The PDK used here is IHP SG13G2 with a modified .lib file: the timing, capacitance and power values were changed, while the .lef, .gds and wire RC files are unchanged. All results below are for the modified .lib, and differ from what the original PDK gives.

--- src/rtl/fetch_stage_ctrl_if.sv ---
// Fetch-stage bus: run control, hazard requests and instruction memory on the
// master side; PC and IF/ID contents on the slave (fetch stage) side.
interface fetch_stage_ctrl_if #(
  parameter int unsigned NB_DATA = 32,
  parameter int unsigned NB_ADDR = 32
);
  logic               i_start;
  logic               i_step_mode;
  logic               i_step;
  logic               i_stall;
  logic               i_flush;
  logic               i_pc_src;
  logic [NB_ADDR-1:0] i_target;
  logic [NB_DATA-1:0] i_instr;
  logic [NB_ADDR-1:0] o_pc;
  logic [NB_DATA-1:0] o_instr_id;
  logic [NB_ADDR-1:0] o_pc_plus4_id;
  logic               o_valid_id;
  logic               o_halted;
  logic [1:0]         o_state;

  modport master (
    output i_start, i_step_mode, i_step, i_stall, i_flush, i_pc_src, i_target, i_instr,
    input  o_pc, o_instr_id, o_pc_plus4_id, o_valid_id, o_halted, o_state
  );

  modport slave (
    input  i_start, i_step_mode, i_step, i_stall, i_flush, i_pc_src, i_target, i_instr,
    output o_pc, o_instr_id, o_pc_plus4_id, o_valid_id, o_halted, o_state
  );
endinterface

--- src/rtl/fetch_stage_ctrl.sv ---
// Instruction fetch stage: PC register, IF/ID register and IDLE/RUN/HALT run
// control with debug single-step. Obeys hazard-unit stall/flush requests.
module fetch_stage_ctrl #(
  parameter int unsigned        NB_DATA    = 32,
  parameter int unsigned        NB_ADDR    = 32,
  parameter logic [NB_ADDR-1:0] RESET_PC   = '0,
  parameter logic [NB_DATA-1:0] HALT_INSTR = '1
) (
  input logic                  i_clk,
  input logic                  i_rst_n,
  fetch_stage_ctrl_if.slave    fetch_io
);

  typedef enum logic [1:0] {
    StIdle = 2'd0,
    StRun  = 2'd1,
    StHalt = 2'd2
  } state_e;

  state_e             state_q, state_d;
  logic [NB_ADDR-1:0] pc_q, pc_d;
  logic [NB_DATA-1:0] instr_q, instr_d;
  logic [NB_ADDR-1:0] pc4_q, pc4_d;
  logic               valid_q, valid_d;

  logic [NB_ADDR-1:0] pc_seq;
  logic               adv;

  // Sequential PC wraps naturally in NB_ADDR bits.
  assign pc_seq = pc_q + NB_ADDR'(4);
  assign adv    = (state_q == StRun) && (!fetch_io.i_step_mode || fetch_io.i_step);

  // Next-state: run control FSM, PC selection and IF/ID capture.
  always_comb begin
    state_d = state_q;
    pc_d    = pc_q;
    instr_d = instr_q;
    pc4_d   = pc4_q;
    valid_d = valid_q;
    case (state_q)
      StIdle: begin
        if (fetch_io.i_start) state_d = StRun;
      end
      StRun: begin
        // A stalled cycle drops flush/redirect/halt; the hazard unit re-asserts them.
        if (adv && !fetch_io.i_stall) begin
          pc_d = fetch_io.i_pc_src ? fetch_io.i_target : pc_seq;
          if (fetch_io.i_flush) begin
            instr_d = '0;
            pc4_d   = '0;
            valid_d = 1'b0;
          end else if (fetch_io.i_instr == HALT_INSTR) begin
            // Halt pins the PC on the halting instruction, ignoring any redirect.
            pc_d    = pc_q;
            instr_d = '0;
            pc4_d   = '0;
            valid_d = 1'b0;
            state_d = StHalt;
          end else begin
            instr_d = fetch_io.i_instr;
            pc4_d   = pc_seq;
            valid_d = 1'b1;
          end
        end
      end
      StHalt: begin
        state_d = StHalt;
      end
      default: begin
        state_d = StIdle;
      end
    endcase
  end

  // State registers with synchronous active-low reset.
  always_ff @(posedge i_clk) begin
    if (!i_rst_n) begin
      state_q <= StIdle;
      pc_q    <= RESET_PC;
      instr_q <= '0;
      pc4_q   <= '0;
      valid_q <= 1'b0;
    end else begin
      state_q <= state_d;
      pc_q    <= pc_d;
      instr_q <= instr_d;
      pc4_q   <= pc4_d;
      valid_q <= valid_d;
    end
  end

  // Outputs come straight from registers.
  always_comb begin
    fetch_io.o_pc          = pc_q;
    fetch_io.o_instr_id    = instr_q;
    fetch_io.o_pc_plus4_id = pc4_q;
    fetch_io.o_valid_id    = valid_q;
    fetch_io.o_halted      = (state_q == StHalt);
    fetch_io.o_state       = state_q;
  end

endmodule

--- src/flat_wrapper.sv ---
// flat-port wrapper written by rule: the top's interface ports become plain ports
module fetch_stage_ctrl_flat 
#(
  parameter int unsigned        NB_DATA    = 32,
  parameter int unsigned        NB_ADDR    = 32,
  parameter logic [NB_ADDR-1:0] RESET_PC   = '0,
  parameter logic [NB_DATA-1:0] HALT_INSTR = '1
)
  (i_clk, i_rst_n, fetch_io_i_start, fetch_io_i_step_mode, fetch_io_i_step, fetch_io_i_stall, fetch_io_i_flush, fetch_io_i_pc_src, fetch_io_i_target, fetch_io_i_instr, fetch_io_o_pc, fetch_io_o_instr_id, fetch_io_o_pc_plus4_id, fetch_io_o_valid_id, fetch_io_o_halted, fetch_io_o_state);
  fetch_stage_ctrl_if #(.NB_DATA(NB_DATA), .NB_ADDR(NB_ADDR)) fetch_io_i ();
  input logic i_clk;
  input logic i_rst_n;
  input wire logic [$bits(fetch_io_i.i_start)-1:0] fetch_io_i_start;
  input wire logic [$bits(fetch_io_i.i_step_mode)-1:0] fetch_io_i_step_mode;
  input wire logic [$bits(fetch_io_i.i_step)-1:0] fetch_io_i_step;
  input wire logic [$bits(fetch_io_i.i_stall)-1:0] fetch_io_i_stall;
  input wire logic [$bits(fetch_io_i.i_flush)-1:0] fetch_io_i_flush;
  input wire logic [$bits(fetch_io_i.i_pc_src)-1:0] fetch_io_i_pc_src;
  input wire logic [$bits(fetch_io_i.i_target)-1:0] fetch_io_i_target;
  input wire logic [$bits(fetch_io_i.i_instr)-1:0] fetch_io_i_instr;
  output wire logic [$bits(fetch_io_i.o_pc)-1:0] fetch_io_o_pc;
  output wire logic [$bits(fetch_io_i.o_instr_id)-1:0] fetch_io_o_instr_id;
  output wire logic [$bits(fetch_io_i.o_pc_plus4_id)-1:0] fetch_io_o_pc_plus4_id;
  output wire logic [$bits(fetch_io_i.o_valid_id)-1:0] fetch_io_o_valid_id;
  output wire logic [$bits(fetch_io_i.o_halted)-1:0] fetch_io_o_halted;
  output wire logic [$bits(fetch_io_i.o_state)-1:0] fetch_io_o_state;
  assign fetch_io_i.i_start = fetch_io_i_start;
  assign fetch_io_i.i_step_mode = fetch_io_i_step_mode;
  assign fetch_io_i.i_step = fetch_io_i_step;
  assign fetch_io_i.i_stall = fetch_io_i_stall;
  assign fetch_io_i.i_flush = fetch_io_i_flush;
  assign fetch_io_i.i_pc_src = fetch_io_i_pc_src;
  assign fetch_io_i.i_target = fetch_io_i_target;
  assign fetch_io_i.i_instr = fetch_io_i_instr;
  assign fetch_io_o_pc = fetch_io_i.o_pc;
  assign fetch_io_o_instr_id = fetch_io_i.o_instr_id;
  assign fetch_io_o_pc_plus4_id = fetch_io_i.o_pc_plus4_id;
  assign fetch_io_o_valid_id = fetch_io_i.o_valid_id;
  assign fetch_io_o_halted = fetch_io_i.o_halted;
  assign fetch_io_o_state = fetch_io_i.o_state;
  fetch_stage_ctrl #(.NB_DATA(NB_DATA), .NB_ADDR(NB_ADDR), .RESET_PC(RESET_PC), .HALT_INSTR(HALT_INSTR)) u_core (.i_clk(i_clk), .i_rst_n(i_rst_n), .fetch_io(fetch_io_i));
endmodule
--- config.mk ---
export PLATFORM = ihp-sg13g2
export DESIGN_NAME = fetch_stage_ctrl_flat
export DESIGN_NICKNAME = d
export VERILOG_FILES = /design/src/rtl/fetch_stage_ctrl_if.sv /design/src/rtl/fetch_stage_ctrl.sv /design/src/flat_wrapper.sv
export SDC_FILE = /design/constraint.sdc
export NUM_CORES = 1
export LEC_CHECK = 0
export ABC_AREA = 1
export BUFFER_PORTS_ARGS = -buffer_cell sg13g2_buf_4
export CORE_MARGIN = 20
export CORE_UTILIZATION = 40
export DETAILED_ROUTE_END_ITERATION = 8
export LIB_FILES = /design/modified/sg13g2_stdcell_typ_1p20V_25C.lib
export PLACE_DENSITY = 0.74
export SLEW_MARGIN = 20
export SYNTH_ARGS = -nofsm -noshare
export SYNTH_HDL_FRONTEND = slang
export SYNTH_SLANG_ARGS = --single-unit
export TNS_END_PERCENT = 20
--- constraint.sdc ---
create_clock -name i_clk -period 2.9 [get_ports i_clk]
set_input_delay 0.29 -clock i_clk [delete_from_list [all_inputs] [get_ports i_clk]]
set_output_delay 0.29 -clock i_clk [all_outputs]
set_load 0.01 [all_outputs]
--- ihp-sg13g2_excerpts/config.mk ---
# From ihp-sg13g2/config.mk (excerpt)
# The design's config.mk overrides what is set with ?=.
export DONT_USE_CELLS += \
sg13g2_lgcp_1 \
sg13g2_sighold \
sg13g2_slgcp_1 \
sg13g2_dfrbp_2
export MIN_ROUTING_LAYER    ?= Metal2
export MAX_ROUTING_LAYER    ?= Metal5
--- ihp-sg13g2_excerpts/tech.lef ---
# From ihp-sg13g2/lef/sg13g2_tech.lef (excerpt)
LAYER Metal1
  TYPE ROUTING ;
  DIRECTION HORIZONTAL ;
  PITCH 0.42 ;
  WIDTH 0.16 ;
END Metal1
LAYER Metal2
  TYPE ROUTING ;
  DIRECTION VERTICAL ;
  PITCH 0.48 ;
  WIDTH 0.20 ;
END Metal2
LAYER Metal3
  TYPE ROUTING ;
  DIRECTION HORIZONTAL ;
  PITCH 0.42 ;
  WIDTH 0.20 ;
END Metal3
LAYER Metal4
  TYPE ROUTING ;
  DIRECTION VERTICAL ;
  PITCH 0.48 ;
  WIDTH 0.20 ;
END Metal4
LAYER Metal5
  TYPE ROUTING ;
  DIRECTION HORIZONTAL ;
  PITCH 0.42 ;
  WIDTH 0.20 ;
END Metal5
# From ihp-sg13g2/lef/sg13g2_stdcell.lef (excerpt)
SITE CoreSite
  CLASS CORE ;
  SIZE 0.48 BY 3.78 ;
END CoreSite
--- ihp-sg13g2_excerpts/setRC.tcl ---
# From ihp-sg13g2/setRC.tcl (excerpt)
# kohm/um and pF/um, for estimates until the routed wires are extracted.
set_layer_rc -layer Metal2 -resistance 2.53519E-03 -capacitance 1.69121E-04
set_layer_rc -layer Metal3 -resistance 1.54329E-03 -capacitance 1.82832E-04
set_layer_rc -layer Metal4 -resistance 6.31424E-04 -capacitance 1.66454E-04
set_layer_rc -layer Metal5 -resistance 6.84051E-04 -capacitance 8.57431E-05
set_wire_rc -signal -resistance 2.07259E-03 -capacitance 1.73072E-04
set_wire_rc -clock -resistance 2.48603E-03 -capacitance 1.44812E-04
--- ihp-sg13g2_excerpts/modified/cells.lib ---
/* modified .lib: these are not the original PDK's values */
/* Excerpt of the modified library that the flow read. It holds, for a selection of cell families,
   the type with the most instances after synthesis (run 1). Some cells of the worst setup path
   after synthesis (run 1) are included. Some of that path's arcs have their delay table, with only
   the index points near the path's slews and loads. The other tables are samples, cut to their
   first index points. Everything else is left out. */
/* /design/modified/sg13g2_stdcell_typ_1p20V_25C.lib (modified) */
library (sg13g2_stdcell_typ_1p20V_25C) {
  delay_model : table_lookup;
  capacitive_load_unit (1,pf);
  leakage_power_unit : "1pW";
  time_unit : "1ns";
  voltage_unit : "1V";
  input_threshold_pct_fall : 50;
  input_threshold_pct_rise : 50;
  nom_voltage : 1.2;
  output_threshold_pct_fall : 50;
  output_threshold_pct_rise : 50;
  slew_lower_threshold_pct_fall : 20;
  slew_lower_threshold_pct_rise : 20;
  slew_upper_threshold_pct_fall : 80;
  slew_upper_threshold_pct_rise : 80;
  power_lut_template (POWER_7x7ds1) {
    variable_1 : input_transition_time;
    variable_2 : total_output_net_capacitance;
  }
  lu_table_template (TIMING_DELAY_7x7ds1) {
    variable_1 : input_net_transition;
    variable_2 : total_output_net_capacitance;
  }
  power_lut_template (passive_POWER_7x1ds1) {
    variable_1 : input_transition_time;
  }
  cell (sg13g2_a22oi_1) {
    area : 10.8486;
    cell_leakage_power : 98.5941;
    pin (Y) {
      direction : "output";
      function : "!((A1*A2)+(B1*B2))";
      timing () {
        related_pin : "A1";
        timing_sense : negative_unate;
        timing_type : combinational;
        cell_rise (TIMING_DELAY_7x7ds1) {
          index_1 ("0.0186, 0.0966, 0.174");
          index_2 ("0.001, 0.0234, 0.039");
          values ( \
            "0.085439, 0.293169, 0.435671", \
            "0.129604, 0.345792, 0.488884", \
            "0.155868, 0.389595, 0.533966" \
          );
        }
      }
      internal_power () {
        related_pin : "B2";
        rise_power (POWER_7x7ds1) {
          index_1 ("0.0186, 0.0966, 0.174");
          index_2 ("0.001, 0.0234");
          values ( \
            "0.00385925, 0.00422367", \
            "0.00346432, 0.00388644", \
            "0.00354248, 0.0038575" \
          );
        }
      }
    }
    pin (A1) {
      direction : "input";
      capacitance : 0.00316568;
    }
    pin (A2) {
      direction : "input";
      capacitance : 0.0031576;
    }
    pin (B1) {
      direction : "input";
      capacitance : 0.00309863;
    }
    pin (B2) {
      direction : "input";
      capacitance : 0.0030757;
    }
  }
  cell (sg13g2_and2_1) {
    area : 9.072;
    cell_leakage_power : 163.756;
    pin (X) {
      direction : "output";
      function : "(A*B)";
      timing () {
        related_pin : "A";
        timing_sense : positive_unate;
        timing_type : combinational;
        cell_rise (TIMING_DELAY_7x7ds1) {
          index_1 ("0.0186, 0.0966");
          index_2 ("0.001, 0.0234");
          values ( \
            "0.0841978, 0.171554", \
            "0.125079, 0.213671" \
          );
        }
      }
    }
    pin (A) {
      direction : "input";
      capacitance : 0.00236458;
    }
    pin (B) {
      direction : "input";
      capacitance : 0.00235859;
    }
  }
  cell (sg13g2_buf_1) {
    area : 7.2576;
    cell_leakage_power : 75.0156;
    pin (X) {
      direction : "output";
      function : "A";
      timing () {
        related_pin : "A";
        timing_sense : positive_unate;
        timing_type : combinational;
        cell_rise (TIMING_DELAY_7x7ds1) {
          index_1 ("0.0186, 0.0966");
          index_2 ("0.001, 0.0234, 0.039");
          values ( \
            "0.0626231, 0.145297, 0.200203", \
            "0.104548, 0.188027, 0.243023" \
          );
        }
      }
    }
    pin (A) {
      direction : "input";
      capacitance : 0.00298767;
    }
  }
  cell (sg13g2_dfrbpq_1) {
    area : 48.9888;
    cell_leakage_power : 301.204;
    pin (Q) {
      direction : "output";
      function : "IQ";
      timing () {
        related_pin : "CLK";
        timing_sense : non_unate;
        timing_type : rising_edge;
        cell_rise (TIMING_DELAY_7x7ds1) {
          index_1 ("0.0186, 0.0966, 0.174");
          index_2 ("0.0234, 0.039");
          values ( \
            "0.363352, 0.43439", \
            "0.425911, 0.49714", \
            "0.46781, 0.53902" \
          );
        }
      }
    }
    pin (CLK) {
      direction : "input";
      capacitance : 0.00312974;
      internal_power () {
        rise_power (passive_POWER_7x1ds1) {
          index_1 ("0.0186, 0.0966, 0.174");
          values ( \
            "0.0110468, 0.0106605, 0.0106869" \
          );
        }
      }
    }
    pin (D) {
      direction : "input";
      capacitance : 0.00160417;
    }
    pin (RESET_B) {
      direction : "input";
      capacitance : 0.00574793;
    }
    ff (IQ,IQN) {
      clear : "RESET_B'";
      clocked_on : "CLK";
      next_state : "D";
    }
  }
  cell (sg13g2_inv_1) {
    area : 5.4432;
    cell_leakage_power : 40.322;
    pin (Y) {
      direction : "output";
      function : "!(A)";
      timing () {
        related_pin : "A";
        timing_sense : negative_unate;
        timing_type : combinational;
        cell_rise (TIMING_DELAY_7x7ds1) {
          index_1 ("0.0186, 0.0966");
          index_2 ("0.001, 0.0234");
          values ( \
            "0.0238551, 0.0984804", \
            "0.0462067, 0.14776" \
          );
        }
      }
    }
    pin (A) {
      direction : "input";
      capacitance : 0.00335492;
    }
  }
  cell (sg13g2_nand2_1) {
    area : 7.2576;
    cell_leakage_power : 71.4961;
    pin (Y) {
      direction : "output";
      function : "!(A*B)";
    }
    pin (A) {
      direction : "input";
      capacitance : 0.00343426;
    }
    pin (B) {
      direction : "input";
      capacitance : 0.00354396;
    }
  }
  cell (sg13g2_nand3_1) {
    area : 9.072;
    pin (Y) {
      direction : "output";
      function : "!(A*B*C)";
      timing () {
        related_pin : "A";
        timing_sense : negative_unate;
        timing_type : combinational;
        cell_fall (TIMING_DELAY_7x7ds1) {
          index_1 ("0.0966, 0.174");
          index_2 ("0.001, 0.0234, 0.039");
          values ( \
            "0.0777511, 0.243131, 0.347955", \
            "0.0959092, 0.282608, 0.389507" \
          );
        }
      }
    }
    pin (A) {
      direction : "input";
      capacitance : 0.00342693;
    }
    pin (B) {
      direction : "input";
      capacitance : 0.00358129;
    }
    pin (C) {
      direction : "input";
      capacitance : 0.00354521;
    }
  }
  cell (sg13g2_nor2_1) {
    area : 7.2576;
    cell_leakage_power : 61.3634;
    pin (Y) {
      direction : "output";
      function : "!(A+B)";
      timing () {
        related_pin : "B";
        timing_sense : negative_unate;
        timing_type : combinational;
        cell_rise (TIMING_DELAY_7x7ds1) {
          index_1 ("0.0966, 0.174");
          index_2 ("0.001, 0.0234");
          values ( \
            "0.0548192, 0.190997", \
            "0.0664337, 0.222262" \
          );
        }
      }
      internal_power () {
        related_pin : "B";
        rise_power (POWER_7x7ds1) {
          index_1 ("0.0186, 0.0966, 0.174");
          index_2 ("0.001, 0.0234");
          values ( \
            "0.00401495, 0.0047659", \
            "0.00386501, 0.00431063", \
            "0.00414198, 0.00427087" \
          );
        }
      }
    }
    pin (A) {
      direction : "input";
      capacitance : 0.00383126;
    }
    pin (B) {
      direction : "input";
      capacitance : 0.00367802;
    }
  }
  cell (sg13g2_nor2b_1) {
    area : 9.072;
    pin (Y) {
      direction : "output";
      function : "!(A+!B_N)";
      timing () {
        related_pin : "A";
        timing_sense : negative_unate;
        timing_type : combinational;
        cell_fall (TIMING_DELAY_7x7ds1) {
          index_1 ("0.0186, 0.0966");
          index_2 ("0.001, 0.0234");
          values ( \
            "0.020553, 0.0692897", \
            "0.0404944, 0.112601" \
          );
        }
      }
    }
    pin (A) {
      direction : "input";
      capacitance : 0.00368358;
    }
    pin (B_N) {
      direction : "input";
      capacitance : 0.00285507;
    }
  }
  cell (sg13g2_nor3_2) {
    area : 16.3296;
    pin (Y) {
      direction : "output";
      function : "!(A+B+C)";
      timing () {
        related_pin : "C";
        timing_sense : negative_unate;
        timing_type : combinational;
        cell_rise (TIMING_DELAY_7x7ds1) {
          index_1 ("0.0186, 0.0966, 0.174, 0.3294");
          index_2 ("0.001, 0.0468");
          values ( \
            "0.04352, 0.238314", \
            "0.0653558, 0.265869", \
            "0.0787636, 0.294641", \
            "0.0971847, 0.35044" \
          );
        }
      }
    }
    pin (A) {
      direction : "input";
      capacitance : 0.00725721;
    }
    pin (B) {
      direction : "input";
      capacitance : 0.00724727;
    }
    pin (C) {
      direction : "input";
      capacitance : 0.00702053;
    }
  }
  cell (sg13g2_o21ai_1) {
    area : 9.072;
    cell_leakage_power : 81.0496;
    pin (Y) {
      direction : "output";
      function : "!((A1+A2)*B1)";
      timing () {
        related_pin : "A1";
        timing_sense : negative_unate;
        timing_type : combinational;
        cell_rise (TIMING_DELAY_7x7ds1) {
          index_1 ("0.0186, 0.0966");
          index_2 ("0.001, 0.0234, 0.039");
          values ( \
            "0.0688467, 0.230336, 0.340914", \
            "0.0982087, 0.263713, 0.374582" \
          );
        }
      }
    }
    pin (A1) {
      direction : "input";
      capacitance : 0.00438302;
    }
    pin (A2) {
      direction : "input";
      capacitance : 0.00434278;
    }
    pin (B1) {
      direction : "input";
      capacitance : 0.00417252;
    }
  }
  cell (sg13g2_tiehi) {
    area : 7.2576;
    cell_leakage_power : 42.9689;
    pin (L_HI) {
      direction : "output";
      function : "1";
    }
  }
  cell (sg13g2_xnor2_1) {
    area : 14.5152;
    cell_leakage_power : 210.348;
    pin (Y) {
      direction : "output";
      function : "!(A^B)";
      timing () {
        related_pin : "A";
        timing_sense : non_unate;
        timing_type : combinational;
        cell_rise (TIMING_DELAY_7x7ds1) {
          index_1 ("0.0186, 0.0966, 0.174");
          index_2 ("0.001, 0.0234");
          values ( \
            "0.0549401, 0.188279", \
            "0.0827572, 0.220769", \
            "0.100038, 0.248831" \
          );
        }
      }
    }
    pin (A) {
      direction : "input";
      capacitance : 0.00517205;
    }
    pin (B) {
      direction : "input";
      capacitance : 0.00468125;
    }
  }
}
# results with the modified .lib
# [Yosys cells after proc, flatten, opt, wreduce, memory -nomap -nowiden]
# Cells that the tools add are included.
[totals] regBits=99 output_inout_bits=100 word_cells=37
[classes] add_sub_neg=1 n_eq_ne=8 muxes=14 n_reduce_logical=9
[ops] op="$mux 32" n=7
[ops] op="$add 32x3->32 const B" n=1
[ops] op="$eq 32x32->1 const B" n=1
[ops] op="$ne 2x2->1 const B" n=5
[ops] op="$mux 2" n=4
[ops] op="$pmux 2 s3" n=1
[ops] op="$reduce_and 4->1" n=1
[ops] op="$reduce_and 3->1" n=1
[ops] op="$eq 2x1->1 const B" n=1
[ops] op="$eq 2x2->1 const B" n=1
[ops] op="$logic_and 1x1->1" n=2
[ops] op="$logic_not 1->1" n=2
[ops] op="$logic_not 2->1" n=1
[ops] op="$mux 1" n=2
[ops] op="$reduce_and 2->1" n=1
[ops] op="$logic_or 1x1->1" n=1

# [Depth between registers and ports, before layout]
# Gate-level depths: netlist (run 1).
[depth] word_depth=6 ltp_mapped=18 mapped_depth_nobuf=18

# [Least setup slack after synthesis (run 1)]
# Ideal clock, no wire load.
[synth_timing] kind="register to register" from="register u_core.pc_q[2], in the netlist u_core.fetch_io.o_pc[2]" to="register u_core.pc_q[31], in the netlist u_core.fetch_io.o_pc[31]" setup_time_ns=0.197 t_arrival_ns=2.963 required_ns=2.703 path_slack_ns=-0.260 stages_incl_launch_ff=19 path_buffers=0 synth_period_minus_slack_ns=3.160 path_cell_list="dfrbpq_1 nand2_2 nor3_2 nand3_1 nor3_2 nand3_1 nor3_2 nand3_1 nor3_2 nand3_1 nor3_2 nand3_1 nor3_2 nand3_1 nor2_1 nor2_1 nor3_1 nor2b_1 nor2b_1"
[synth_via] elab_chain_len=4
[synth_lines] item="from (decl)" line="fetch_stage_ctrl.sv:21" rtl="logic [NB_ADDR-1:0] pc_q, pc_d;"
[synth_lines] item="from (signal assigned)" line="fetch_stage_ctrl.sv:85" rtl="pc_q <= pc_d;"
[synth_lines] item="$add 32x3->32 (*)" line="fetch_stage_ctrl.sv:30" rtl="assign pc_seq = pc_q + NB_ADDR'(4);"
[synth_lines] item="$mux 32 (*)" line="fetch_stage_ctrl.sv:47" rtl="pc_d = fetch_io.i_pc_src ? fetch_io.i_target : pc_seq;"
[synth_lines] item="$mux 32" line="fetch_stage_ctrl.sv:52" rtl="end else if (fetch_io.i_instr == HALT_INSTR) begin"
[synth_lines] item="$mux 32 (*)" line="fetch_stage_ctrl.sv:48" rtl="if (fetch_io.i_flush) begin"
# Every way passes the cells marked *; elsewhere a longest branch is shown, timed or not. The select of a mux whose other input is x is not followed.
# A chain may end at the register's enable or synchronous reset.

# [Worst setup path after layout (run 1)]
[layout_timing] from="register u_core.pc_q[4], in the netlist u_core.fetch_io.o_pc[4]" to="register u_core.pc_q[31], in the netlist u_core.fetch_io.o_pc[31]"
# The elaborated chain is that of the path after synthesis.

# [Cells and area after synthesis (run 1), for the excerpt's cell types]
[synth_cell_usage] cell_type="nor2_1" n=119 area_um2=863.7
[synth_cell_usage] cell_type="dfrbpq_1" n=99 area_um2=4849.9
[synth_cell_usage] cell_type="a22oi_1" n=71 area_um2=770.3
[synth_cell_usage] cell_type="buf_1" n=31 area_um2=225.0
[synth_cell_usage] cell_type="inv_1" n=31 area_um2=168.7
[synth_cell_usage] cell_type="nand2_1" n=23 area_um2=166.9
[synth_cell_usage] cell_type="nor2b_1" n=19 area_um2=172.4
[synth_cell_usage] cell_type="xnor2_1" n=16 area_um2=232.2
[synth_cell_usage] cell_type="o21ai_1" n=15 area_um2=136.1
[synth_cell_usage] cell_type="nand3_1" n=7 area_um2=63.5
[synth_cell_usage] cell_type="nor3_2" n=6 area_um2=98.0
[synth_cell_usage] cell_type="and2_1" n=1 area_um2=9.1
[synth_cell_usage] cell_type="tiehi" n=1 area_um2=7.3
[synth_cell_usage] cell_type="other types (10)" n=58 area_um2=638.7
[synth_cell_usage] cell_type="total" n=497 area_um2=8401.6

# [Worst setup path after synthesis (run 1), arc by arc]
# Ideal clock, no wire load.
[synth_launch] kind="register to register" launch_clk_at_ns=0.0000
[synth_arcs] cell_type="dfrbpq_1" pins="CLK to Q" edge_in_out="rise to rise" in_slew_ns=0.0000 fanout=6 load_pF=0.0330 arc_delay_ns=0.3922
[synth_arcs] cell_type="nand2_2" pins="A to Y" edge_in_out="rise to fall" in_slew_ns=0.2322 fanout=3 load_pF=0.0156 arc_delay_ns=0.1316
[synth_arcs] cell_type="nor3_2" pins="C to Y" edge_in_out="fall to rise" in_slew_ns=0.1022 fanout=4 load_pF=0.0155 arc_delay_ns=0.1303
[synth_arcs] cell_type="nand3_1" pins="A to Y" edge_in_out="rise to fall" in_slew_ns=0.1330 fanout=3 load_pF=0.0156 arc_delay_ns=0.2004
[synth_arcs] cell_type="nor3_2" pins="C to Y" edge_in_out="fall to rise" in_slew_ns=0.1852 fanout=4 load_pF=0.0154 arc_delay_ns=0.1490
[synth_arcs] cell_type="nand3_1" pins="A to Y" edge_in_out="rise to fall" in_slew_ns=0.1428 fanout=3 load_pF=0.0156 arc_delay_ns=0.2044
[synth_arcs] cell_type="nor3_2" pins="C to Y" edge_in_out="fall to rise" in_slew_ns=0.1828 fanout=4 load_pF=0.0154 arc_delay_ns=0.1485
[synth_arcs] cell_type="nand3_1" pins="A to Y" edge_in_out="rise to fall" in_slew_ns=0.1424 fanout=3 load_pF=0.0156 arc_delay_ns=0.2042
[synth_arcs] cell_type="nor3_2" pins="C to Y" edge_in_out="fall to rise" in_slew_ns=0.1828 fanout=4 load_pF=0.0154 arc_delay_ns=0.1485
[synth_arcs] cell_type="nand3_1" pins="A to Y" edge_in_out="rise to fall" in_slew_ns=0.1424 fanout=4 load_pF=0.0177 arc_delay_ns=0.2211
[synth_arcs] cell_type="nor3_2" pins="C to Y" edge_in_out="fall to rise" in_slew_ns=0.2002 fanout=4 load_pF=0.0147 arc_delay_ns=0.1485
[synth_arcs] cell_type="nand3_1" pins="A to Y" edge_in_out="rise to fall" in_slew_ns=0.1410 fanout=4 load_pF=0.0190 arc_delay_ns=0.2306
[synth_arcs] cell_type="nor3_2" pins="C to Y" edge_in_out="fall to rise" in_slew_ns=0.2105 fanout=5 load_pF=0.0183 arc_delay_ns=0.1681
[synth_arcs] cell_type="nand3_1" pins="A to Y" edge_in_out="rise to fall" in_slew_ns=0.1615 fanout=3 load_pF=0.0118 arc_delay_ns=0.1814
[synth_arcs] cell_type="nor2_1" pins="B to Y" edge_in_out="fall to rise" in_slew_ns=0.1553 fanout=1 load_pF=0.0038 arc_delay_ns=0.0823
[synth_arcs] cell_type="nor2_1" pins="B to Y" edge_in_out="rise to fall" in_slew_ns=0.0694 fanout=2 load_pF=0.0071 arc_delay_ns=0.0511
[synth_arcs] cell_type="nor3_1" pins="C to Y" edge_in_out="fall to rise" in_slew_ns=0.0537 fanout=1 load_pF=0.0038 arc_delay_ns=0.0859
[synth_arcs] cell_type="nor2b_1" pins="A to Y" edge_in_out="rise to fall" in_slew_ns=0.0862 fanout=1 load_pF=0.0036 arc_delay_ns=0.0458
[synth_arcs] cell_type="nor2b_1" pins="A to Y" edge_in_out="fall to rise" in_slew_ns=0.0300 fanout=1 load_pF=0.0016 arc_delay_ns=0.0397
[synth_capture] t_arrival_ns=2.9633 required_ns=2.7033 path_slack_ns=-0.2601

# results with the modified .lib
==> qor.log, run 1 <==
[routing] DRT antenna net count 0
[critical_path] data arrival at the endpoint of the critical path 3090 ps
[sta] Final min period 2850 ps
[synth] cell area after synthesis 8400 µm²
[synth] post-synth top area share 57.7%
[die] Top-Level Pins 172
[sta] RSZ-0062 raised after global routing true
[die] tapcell count 0
[critical_path] Crit path largest cell delay 330 ps
[final_layout] leading cell type in the layout, fill and taps excluded sg13g2_buf_4
[routing] via count 4498
[routing] Avg WL per Cell 25.8 µm
[synth] flops & latches, synth 99
[sta] post-route clock period utilization 98.3%
[clock_tree] Max H-tree Level 4
[grt] antenna violations before repair 0
[synth] leading post-synthesis cells by cell area sg13g2_dfrbpq_1 58%, sg13g2_nor2_1 10%, sg13g2_a22oi_1 9.2%, sg13g2_xnor2_1 2.8%, sg13g2_buf_1 2.7%
[final_layout] relative area change from synthesis to final layout 51.1%
[clock_tree] CTS root buffer sg13g2_buf_8
[clock_tree] clock tree sinks 99
[clock_tree] clock tree from TritonCTS built
[grt] number of global-route vias before repair 4633
[die] overall die width 185 µm
[sta] worst slew margin relative to its limit 84.4%
[sta] # setup viols final 0
[routing] drt via density 5.39
[sta] number of max-fanout violations in the final report 1
[critical_path] CP top delay family simple AND/OR/NAND/NOR gates
[critical_path] worst-path maximum fanout 3
[sta] final max-slew violation count 0
[critical_path] startpoint class of the critical path flop
[grt] first-pass GRT wire length 32600 µm
[final_layout] antenna diode instance count 0
[status] result of the run finished, violations left
[die] overall die height 185 µm
[routing] Total Routed Length 21500 µm
[sta] hold violation count in the final report 0
[final_layout] fraction of layout instances using a drive strength above 1 24.1%
[pwr] leak pwr 0.399 µW
[final_layout] most used cells in the layout excluding fill and tap cells 171 x sg13g2_buf_4, 119 x sg13g2_nor2_1, 99 x sg13g2_tiehi
[sta] sum of negative setup slack 0 ps
[critical_path] standard cell with the maximum stage delay on the critical path sg13g2_dfrbpq_2
[synth] fraction of the yosys area taken by sequential cells 57.7%
[critical_path] number of cells on the worst reg-to-reg path 18
[placed_design] worst slack after detailed placement -83.1 ps
[placed_design] number of buffers inserted by port buffering 171
[critical_path] RR Startpoint u_core.fetch_io.o_pc[4]
[sta] Max Fclk 0.351 GHz
[final_layout] Post-Layout Inst Area 12700 µm²
[clock_tree] Clock Path Buffers 2
[final_layout] Final #Nets 893
[pwr] Pwr per Cell Area 328 nW/µm²
[sta] Max Clock Skew 7.35 ps
[critical_path] worst path buffer plus inverter count 1
[synth] count of mapped cells out of synthesis 497
[critical_path] Worst Setup Path Type reg2reg
[grt] maximum number of pins on one net before global-route repair 17
[min_path] class of the tightest hold or removal check in2reg
[clock_tree] CTS Hold Bufs 0
[placed_design] Placed Area 11800 µm²
[sta] Min Hold Slack 69.6 ps
[min_path] hold-critical path endpoint u_core.fetch_io.o_pc[31]
[synth] leading area contributor after synthesis sg13g2_dfrbpq_1
[run] # Max-Cap Violations 0
[placed_design] placed wire-length estimate after detailed placement 17900 µm
[routing] DRT Pass-1 Iters 4
[die] Die Footprint 34200 µm²
[pwr] PnR Total Power 4170 µW
[synth] Yosys Warn Count 1
[routing] DRC marker count from the first detailed-route iteration 227
[critical_path] critical-path cell list inv_1, nor3_2, nand3_1, nor3_2, nand3_1, nor3_2, nand3_1, nor3_2, nand3_1, nor3_2, nand3_1, nor3_2, nand3_1, nor2_1, nor2_1, nor3_1, nor2b_1, nor2b_1
[pwr] maximum vdd drop 7580 µV
[placed_design] final RePlAce weighted congestion 0.551
[clock_tree] clock-pin slew on the worst setup and hold paths 40 ps
[min_path] Min-Delay Startpoint i_rst_n
[grt] Total GRT Usage 8.53%
[die] starting density of the core 41.6%
[final_layout] filler cell count in the final layout 1062
[synth] count of unique library cells instantiated by Yosys 23
[min_path] number of cells on the worst hold path 2
[critical_path] type of element capturing the critical path flop
[clock_tree] TritonCTS Buffers 17
[sta] Least-Margin Pin Slew 392 ps
[critical_path] setup slack of the worst register-to-register path 50 ps
[grt] grt total ovfl 0
[critical_path] RR Endpoint u_core.fetch_io.o_pc[31]
[routing] DR DRC count 0
[sta] final setup margin 50.7 ps
[clock_tree] latest clock arrival within the worst-skew pair 440 ps
[critical_path] Data required, critical path 3140 ps
[die] area of the core region 20200 µm²
[status] violations in the final reports max-fanout violations
[synth] post-synthesis average cell area 16.9 µm²
[die] number of rows created at floorplan 37
==> worst max-delay path by stage <==
stage                                        from                           endpoint  slack, ps  cells past startpoint
after floorplan           u_core.fetch_io.o_pc[2]           u_core.fetch_io.o_pc[31]       -180                     18
after global placement    u_core.fetch_io.o_pc[3]           u_core.fetch_io.o_pc[28]         60                     18
after detailed placement  u_core.fetch_io.o_pc[3]  u_core.fetch_io.o_pc_plus4_id[31]        -80                     18
after CTS                 u_core.fetch_io.o_pc[3]  u_core.fetch_io.o_pc_plus4_id[31]         50                     18
after global routing      u_core.fetch_io.o_pc[4]           u_core.fetch_io.o_pc[30]       -210                     17
final                     u_core.fetch_io.o_pc[4]           u_core.fetch_io.o_pc[31]         50                     18
==> stage by stage <==
stage	cells	utilization (%)
detailed placement	792	58.4
CTS	828	62.6
floorplan	595	-
finish	834	62.9
global placement	792	58.4
global route	834	62.9
==> worst reg2reg max path, stage delays in order, from the launching register on <==
cell             delay, ps
sg13g2_dfrbpq_2        330
sg13g2_inv_1           100
sg13g2_nor3_2          130
sg13g2_nand3_1         190
sg13g2_nor3_2          160
sg13g2_nand3_1         190
sg13g2_nor3_2          120
sg13g2_nand3_1         160
sg13g2_nor3_2          120
sg13g2_nand3_1         170
sg13g2_nor3_2          110
sg13g2_nand3_1         160
sg13g2_nor3_2          150
sg13g2_nand3_1         200
sg13g2_nor2_1          100
sg13g2_nor2_1           60
sg13g2_nor3_1          120
sg13g2_nor2b_1          50
sg13g2_nor2b_1          50
==> area by class of cell <==
| class | instances | area (µm²) | share of cell area [%] |
|---|---|---|---|
| Tie cell | 99 | 719 | 5.66 |
| Multi-Input combinational cell | 334 | 3150 | 24.8 |
| Clock inverter | 13 | 70.8 | 0.557 |
| Sequential cell | 99 | 4860 | 38.2 |
| Timing Repair Buffer | 238 | 2970 | 23.4 |
| Clock buffer | 19 | 764 | 6.01 |
| Inverter | 32 | 176 | 1.39 |
==> report_power, final <==
group          switching, µW  internal (µW)  total (µW)
registers               16.4           1880        1900
clock network            479           1500        1980
logic                    124            175         298
total                    619           3550        4170
==> cells in the mapped netlist (all sizes together) <==
library cell and number:
nor2 119, o21ai 15, dfrbpq 99, inv 32, a21oi 15, nor4 2, xor2 3, buf 31
nand2 25, nand4 6, nand2b 1, a21o 1, tiehi 1, xnor2 16, a22oi 71, nand3 7
nor3 19, nor2b 19, a221oi 14, and2 1
==> registers in the layout, indices dropped and copies added, names as in the netlist <==
register,count
u_core.fetch_io.o_instr_id,32
u_core.fetch_io.o_pc,32
u_core.fetch_io.o_pc_plus4_id,32
u_core.fetch_io.o_state,2
u_core.fetch_io.o_valid_id,1
==> logic make-up after synthesis <==
family                 Yosys count  share of synthesized area [%]
other                            1                         0.0864
AND/OR/NAND/NOR                199                           19.2
XOR/XNOR                        19                           3.28
AO/OA/AOI/OAI                  116                           15.0
flip-flops                      99                           57.7
buffers and inverters           63                           4.77
==> per-layer routing <==
layer | track usage [%] | share of wire (%) | wire length, µm | vias to the layer above
Metal5 | 0 | 0 | 0 | -
Metal1 | - | - | - | 2369
Metal2 | 22.2 | 54 | 11600 | 2033
Metal4 | 0.146 | 3.5 | 760 | 0
Metal3 | 12.8 | 43 | 9160 | 96
==> repair_timing <==
item | in CTS | in global routing
pin swaps | 3 | 6
endpoints found under the setup margin | 10 | 25
gates resized for setup | 0 | 1
setup buffers | 4 | 6
Power figures use the tool's default switching activity.
==> inputs of run 2 (changes only) <==
==> constraint.sdc (replaced) <==
create_clock -name i_clk -period 2.9 [get_ports i_clk]
set_input_delay 0 -clock i_clk [delete_from_list [all_inputs] [get_ports i_clk]]
set_output_delay 0 -clock i_clk [all_outputs]
set_load 0.01 [all_outputs]
# results with the modified .lib
==> run 2 against run 1 <==
Against the previous run:
- the flow still finishes with violations (max-fanout violations)
- maximum frequency up 1.8%
- sequential share of layout area down 3.1 points
- non-clock buffer count up 67
- cell count up 8.0%
- cell area up 8.7%
- count of clock-buffer cells in the layout unchanged
- largest cell class unchanged
==> qor.log, run 2 (same netlist as run 1, synthesis figures left out) <==
[clock_tree] clock tree sinks 99 [unchanged]
[routing] DR DRC count 0 [unchanged]
[die] Top-Level Pins 172 [unchanged]
[sta] Least-Margin Pin Slew 367 ps [-25.0 ps]
[sta] hold violation count in the final report 0 [unchanged]
[routing] via count 4849 [+7.8%]
[sta] RSZ-0062 raised after global routing true
[placed_design] cell count after placement 793 [+0.13%]
[clock_tree] Max H-tree Level 4 [unchanged]
[sta] worst slew margin relative to its limit 85.4% [+1.0 points]
[clock_tree] CTS root buffer sg13g2_buf_8
[die] tapcell count 0 [unchanged]
[final_layout] antenna diode instance count 0 [unchanged]
[clock_tree] Clock Path Buffers 2 [unchanged]
[status] result of the run finished, violations left
[run] # Max-Cap Violations 0 [unchanged]
[pwr] leak pwr 0.371 µW [-7.3%]
[sta] final max-slew violation count 0 [unchanged]
[placed_design] placed wire-length estimate after detailed placement 18100 µm [+1.0%]
[pwr] PnR Total Power 4280 µW [+2.6%]
[critical_path] CP top delay family simple AND/OR/NAND/NOR gates
[grt] number of global-route vias before repair 4950 [+6.8%]
[critical_path] worst path buffer plus inverter count 1 [unchanged]
[die] starting density of the core 41.6% [unchanged]
[final_layout] Final #Nets 960 [+7.5%]
[grt] grt total ovfl 0 [unchanged]
[final_layout] number of standard cells in the layout, taps in and fillers out 901 [+8.0%]
[sta] Max Fclk 0.357 GHz [+1.8%]
[grt] maximum number of pins on one net before global-route repair 17 [unchanged]
[die] overall die height 185 µm [unchanged]
[clock_tree] clock tree from TritonCTS built
[critical_path] Worst Setup Path Type reg2reg
[final_layout] leading cell type in the layout, fill and taps excluded sg13g2_buf_4
[critical_path] worst-path maximum fanout 3 [unchanged]
[routing] DRC marker count from the first detailed-route iteration 359 [+58%]
[routing] Total Routed Length 23600 µm [+10%]
[critical_path] startpoint class of the critical path flop
[routing] Avg WL per Cell 26.2 µm [+1.8%]
[sta] Max Clock Skew 6.95 ps [-0.403 ps]
[clock_tree] latest clock arrival within the worst-skew pair 440 ps [about the same]
[routing] DRT antenna net count 0 [unchanged]
[critical_path] Crit path largest cell delay 330 ps [about the same]
[sta] Final min period 2800 ps [-49.5 ps]
[pwr] Pwr per Cell Area 310 nW/µm² [-5.6%]
[critical_path] type of element capturing the critical path flop
[die] Die Footprint 34200 µm² [unchanged]
[die] overall die width 185 µm [unchanged]
[critical_path] Data required, critical path 3140 ps [about the same]
[grt] first-pass GRT wire length 35600 µm [+9.3%]
[placed_design] number of buffers inserted by port buffering 171 [unchanged]
[critical_path] critical-path cell list nand2_2, nor3_2, nand3_1, nor3_2, nand3_1, nor3_2, nand3_1, nor3_2, nand3_1, nor3_2, nand3_1, nor3_2, buf_1, nor2b_1, o21ai_1, nor2_1, nor2b_1, nor2_1
[status] violations in the final reports max-fanout violations
[sta] # setup viols final 0 [unchanged]
[final_layout] filler cell count in the final layout 958 [-9.8%]
[die] number of rows created at floorplan 37 [unchanged]
[pwr] maximum vdd drop 4200 µV [-45%]
[final_layout] fraction of layout instances using a drive strength above 1 22.8% [-1.3 points]
[critical_path] Most Frequent Cell on Critical Path sg13g2_nor3_2
[routing] drt via density 5.38 [-0.21%]
[grt] antenna violations before repair 0 [unchanged]
[routing] DRT Pass-1 Iters 4 [unchanged]
[clock_tree] TritonCTS Buffers 17 [unchanged]
[die] area of the core region 20200 µm² [unchanged]
[final_layout] most used cells in the layout excluding fill and tap cells 171 x sg13g2_buf_4, 119 x sg13g2_nor2_1, 99 x sg13g2_tiehi
[sta] number of max-fanout violations in the final report 1 [unchanged]
[critical_path] standard cell with the maximum stage delay on the critical path sg13g2_dfrbpq_2
[critical_path] data arrival at the endpoint of the critical path 3040 ps [-50 ps]
[min_path] class of the tightest hold or removal check in2reg
[sta] post-route clock period utilization 96.5% [-1.7 points]
[final_layout] relative area change from synthesis to final layout 64.2%
[clock_tree] clock-pin slew on the worst setup and hold paths 40 ps [about the same]
[grt] Total GRT Usage 9.27% [+0.74 points]
[placed_design] final RePlAce weighted congestion 0.551 [about the same]
-- run 2: cell types whose count changed in the layout (fill, tap and decap cells not counted), sizes merged --
cell	previous run	this run
dlygate4sd3	0	67
-- run 2: worst reg2reg max path: stages (launching register included) --
cell and delay [ps]:
sg13g2_dfrbpq_2 330, sg13g2_nand2_2 100, sg13g2_nor3_2 130, sg13g2_nand3_1 170, sg13g2_nor3_2 130, sg13g2_nand3_1 180
sg13g2_nor3_2 130, sg13g2_nand3_1 160, sg13g2_nor3_2 120, sg13g2_nand3_1 170, sg13g2_nor3_2 110, sg13g2_nand3_1 160
sg13g2_nor3_2 150, sg13g2_buf_1 160, sg13g2_nor2b_1 120, sg13g2_o21ai_1 100, sg13g2_nor2_1 80, sg13g2_nor2b_1 40
sg13g2_nor2_1 50
-- run 2: area by class of cell --
cell class                      instances  area [µm²]  share of cell area, %
Multi-Input combinational cell        334        3150                   22.8
Tie cell                               99         719                   5.21
Clock inverter                         13        70.8                  0.513
Timing Repair Buffer                  305        4070                   29.5
Sequential cell                        99        4860                   35.2
Inverter                               32         178                   1.29
Clock buffer                           19         764                   5.53
-- run 2: worst paths after layout --
path	startpoint	endpoint	slack [ps]	cells past startpoint
hold reg to reg	u_core.fetch_io.o_valid_id	u_core.fetch_io.o_valid_id	550	2
setup reg to reg	u_core.fetch_io.o_pc[3]	u_core.fetch_io.o_pc[28]	100	18
hold / removal	fetch_io_i_target[26]	u_core.fetch_io.o_pc[26]	40	3
setup / recovery	u_core.fetch_io.o_pc[3]	u_core.fetch_io.o_pc[28]	100	18
-- run 2: power breakdown --
group / internal, µW / switching, µW
logic: 258 / 140
clock network: 1500 / 488
registers: 1880 / 17.2
total: 3640 / 645
-- run 2: metal layers --
| layer | vias up | routed length (µm) | part of all wire [%] | track usage [%] |
|---|---|---|---|---|
| Metal1 | 2500 | - | - | - |
| Metal2 | 2211 | 13400 | 57 | 25.2 |
| Metal3 | 136 | 9580 | 41 | 13.2 |
| Metal4 | 2 | 665 | 2.8 | 0.0794 |
| Metal5 | - | 6 | 0.025 | 0 |
-- run 2: stage by stage --
stage               setup WS (ps)  util [%]  setup TNS (ps)  hold slack, ps  instance area [µm²]
CTS                          18.2      68.0               0            39.4                13700
global route                 -177      68.3           -1520            78.7                13800
floorplan                    -179         -           -1160             143                 9120
finish                        100      68.3               0            35.3                13800
detailed placement          -18.9      58.4           -51.6             228                11800
global placement             80.3      58.4               0             227                11800
-- run 2: repair_timing --
action / in CTS / in global routing
gates resized for setup: 0 / 2
setup buffers: 1 / 8
endpoints found under the hold margin: 66 / 0
endpoints found under the setup margin: 8 / 16
hold buffers: 67 / 0
pin swaps: 0 / 7
==> inputs of run 3 (changes only) <==
--- a/config.mk
+++ b/config.mk
@@ -12,6 +12,7 @@
 export DETAILED_ROUTE_END_ITERATION = 8
 export LIB_FILES = /design/modified/sg13g2_stdcell_typ_1p20V_25C.lib
 export PLACE_DENSITY = 0.74
+export RECOVER_POWER = 100
 export SLEW_MARGIN = 20
 export SYNTH_ARGS = -nofsm -noshare
 export SYNTH_HDL_FRONTEND = slang
# results with the modified .lib
==> run 3 against run 2 <==
Against the previous run:
- the run still ends with max-fanout violations unresolved
- global-route usage unchanged
- sequential share of layout area increased by 0.11 points
- first-iteration DRC count decreased by 12%
- non-clock buffer count unchanged
- critical endpoint unchanged
- critical path type unchanged
- cell count unchanged
==> qor.log, run 3 (same netlist as run 1, synthesis figures left out) <==
[final_layout] footprint of the flip-flops and latches 4860 µm² [unchanged]
[sta] Max Clock Skew 6.81 ps [-0.130 ps]
[pwr] Pwr per Cell Area 311 nW/µm² [+0.23%]
[sta] post-route clock period utilization 96.6% [about the same]
[final_layout] relative area change from synthesis to final layout 63.7%
[pwr] switching share of power 15.1% [about the same]
[sta] Final min period 2800 ps [+0.438 ps]
[die] area of the core region 20200 µm² [unchanged]
[critical_path] Worst Setup Path Type reg2reg
[grt] first-pass GRT wire length 35600 µm [unchanged]
[clock_tree] CTS root buffer sg13g2_buf_8
[routing] Avg WL per Cell 26.2 µm [about the same]
[sta] hold violation count in the final report 0 [unchanged]
[die] Die Footprint 34200 µm² [unchanged]
[critical_path] worst-path maximum fanout 3 [unchanged]
[clock_tree] Clock Path Buffers 2 [unchanged]
[die] overall die height 185 µm [unchanged]
[run] # Max-Cap Violations 0 [unchanged]
[critical_path] Data required, critical path 3140 ps [about the same]
[sta] number of max-fanout violations in the final report 1 [unchanged]
[pwr] Internal Pwr Total 3630 µW [about the same]
[placed_design] Placed Area 11800 µm² [unchanged]
[grt] grt total ovfl 0 [unchanged]
[routing] Total Routed Length 23700 µm [about the same]
[routing] DRT antenna net count 0 [unchanged]
[die] overall die width 185 µm [unchanged]
[placed_design] final RePlAce weighted congestion 0.551 [unchanged]
[routing] drt via density 5.39 [+0.12%]
[clock_tree] latest clock arrival within the worst-skew pair 440 ps [about the same]
[min_path] class of the tightest hold or removal check in2reg
[pwr] reported net switching power 644 µW [-0.13%]
[routing] via count 4855 [+0.12%]
[grt] antenna violations before repair 0 [unchanged]
[status] result of the run finished, violations left
[sta] # setup viols final 0 [unchanged]
[final_layout] area taken by multi-input logic gates 3150 µm² [unchanged]
[final_layout] Post-Layout Inst Area 13800 µm² [-0.32%]
[sta] final max-slew violation count 0 [unchanged]
[clock_tree] clock tree from TritonCTS built
[die] number of rows created at floorplan 37 [unchanged]
[clock_tree] Max H-tree Level 4 [unchanged]
[sta] RSZ-0062 raised after global routing true
[clock_tree] clock-pin slew on the worst setup and hold paths 40 ps [about the same]
[die] starting density of the core 41.6% [unchanged]
[sta] sum of negative setup slack 0 ps [unchanged]
[final_layout] Final #Nets 960 [unchanged]
[grt] number of global-route vias before repair 4950 [unchanged]
[final_layout] antenna diode instance count 0 [unchanged]
[critical_path] type of element capturing the critical path flop
[critical_path] data arrival at the endpoint of the critical path 3040 ps [about the same]
[final_layout] most used cells in the layout excluding fill and tap cells 145 x sg13g2_buf_4, 119 x sg13g2_nor2_1, 99 x sg13g2_tiehi
[grt] Total GRT Usage 9.27% [unchanged]
[routing] DRC marker count from the first detailed-route iteration 315 [-12%]
[die] tapcell count 0 [unchanged]
[final_layout] final cell utilization of the core 68.1% [-0.22 points]
[pwr] leak pwr 0.369 µW [-0.49%]
[clock_tree] TritonCTS Buffers 17 [unchanged]
[pwr] fraction of power consumed by sequential logic 44.3% [about the same]
[pwr] relative contribution of the clock network to total power 46.5% [about the same]
[clock_tree] clock tree sinks 99 [unchanged]
[routing] DR DRC count 0 [unchanged]
[status] violations in the final reports max-fanout violations
[pwr] maximum vdd drop 4200 µV [about the same]
[routing] DRT Pass-1 Iters 4 [unchanged]
[placed_design] number of buffers inserted by port buffering 171 [unchanged]
[final_layout] leading cell type in the layout, fill and taps excluded sg13g2_buf_4
[sta] worst slew margin relative to its limit 85.5% [+0.10 points]
[placed_design] placed wire-length estimate after detailed placement 18100 µm [unchanged]
[sta] Least-Margin Pin Slew 364 ps [-2.61 ps]
[sta] Max Fclk 0.357 GHz [about the same]
[pwr] portion of total power attributed to combinational logic 9.2% [about the same]
[grt] maximum number of pins on one net before global-route repair 17 [unchanged]
[final_layout] filler cell count in the final layout 963 [+0.52%]
[die] Top-Level Pins 172 [unchanged]
[final_layout] fraction of layout instances using a drive strength above 1 19.9% [-2.9 points]
[critical_path] startpoint class of the critical path flop
[run 3: cell types whose count changed in the layout (fill, tap and decap cells not counted), sizes merged]
cell and delta:
buf -20, dlygate4sd2 +20
[run 3: final cells by class]
type | count | share of cell area (%)
flip-flops and latches | 99 | 35.3
repair buffers | 305 | 29.2
multi-input cells | 334 | 22.9
clock buffers | 19 | 5.55
tie cells | 99 | 5.22
inverters | 32 | 1.29
clock inverters | 13 | 0.514
[run 3: power groups by stage]
| stage | sequential [µW] | combinational [µW] | clock, µW |
|---|---|---|---|
| after floorplan | 1920 | 107 | 0 |
| after global placement | 1920 | 291 | 0 |
| after detailed placement | 1920 | 295 | 0 |
| after CTS | 1900 | 390 | 2010 |
| after global routing | 1900 | 418 | 2070 |
| final | 1900 | 395 | 1990 |
[run 3: per-layer routing]
metal | vias up | share of wire, % | GRT usage, % | wire, µm
Metal3 | 131 | 41 | 13.2 | 9600
Metal5 | - | 0 | 0 | 0
Metal2 | 2223 | 56 | 25.2 | 13200
Metal1 | 2501 | - | - | -
Metal4 | 0 | 3.5 | 0.0794 | 828
[run 3: what timing repair did]
action	in CTS	in global routing
hold buffers	67	0
resized for setup	0	2
pin swaps	0	7
setup buffers	1	8
endpoints found under the hold margin	66	0
setup endpoints to repair	8	16
[run 3: metrics by stage]
step	hold slack, ps	setup WS [ps]	instances	total power, µW
final	33.1	99.8	901	4280
after global routing	78.7	-177	901	4380
after CTS	39.4	18.2	893	4290
after detailed placement	228	-18.9	793	2220
after global placement	227	80.3	793	2210
after floorplan	143	-179	595	2030
[run 3: worst max-delay path, stage by stage, from the launching register on]
cell	delay, ps
sg13g2_dfrbpq_2	330
sg13g2_nand2_2	100
sg13g2_nor3_2	130
sg13g2_nand3_1	170
sg13g2_nor3_2	130
sg13g2_nand3_1	180
sg13g2_nor3_2	130
sg13g2_nand3_1	160
sg13g2_nor3_2	120
sg13g2_nand3_1	170
sg13g2_nor3_2	110
sg13g2_nand3_1	160
sg13g2_nor3_2	150
sg13g2_buf_1	160
sg13g2_nor2b_1	120
sg13g2_o21ai_1	100
sg13g2_nor2_1	80
sg13g2_nor2b_1	40
sg13g2_nor2_1	50
[run 3: path summary, 6_finish.rpt]
check	to	from	depth (start not counted)	slack (ps)
max reg2reg	u_core.fetch_io.o_pc[28]	u_core.fetch_io.o_pc[3]	18	100
min reg2reg	u_core.fetch_io.o_valid_id	u_core.fetch_io.o_valid_id	2	530
max	u_core.fetch_io.o_pc[28]	u_core.fetch_io.o_pc[3]	18	100
min	u_core.fetch_io.o_pc[26]	fetch_io_i_target[26]	3	30
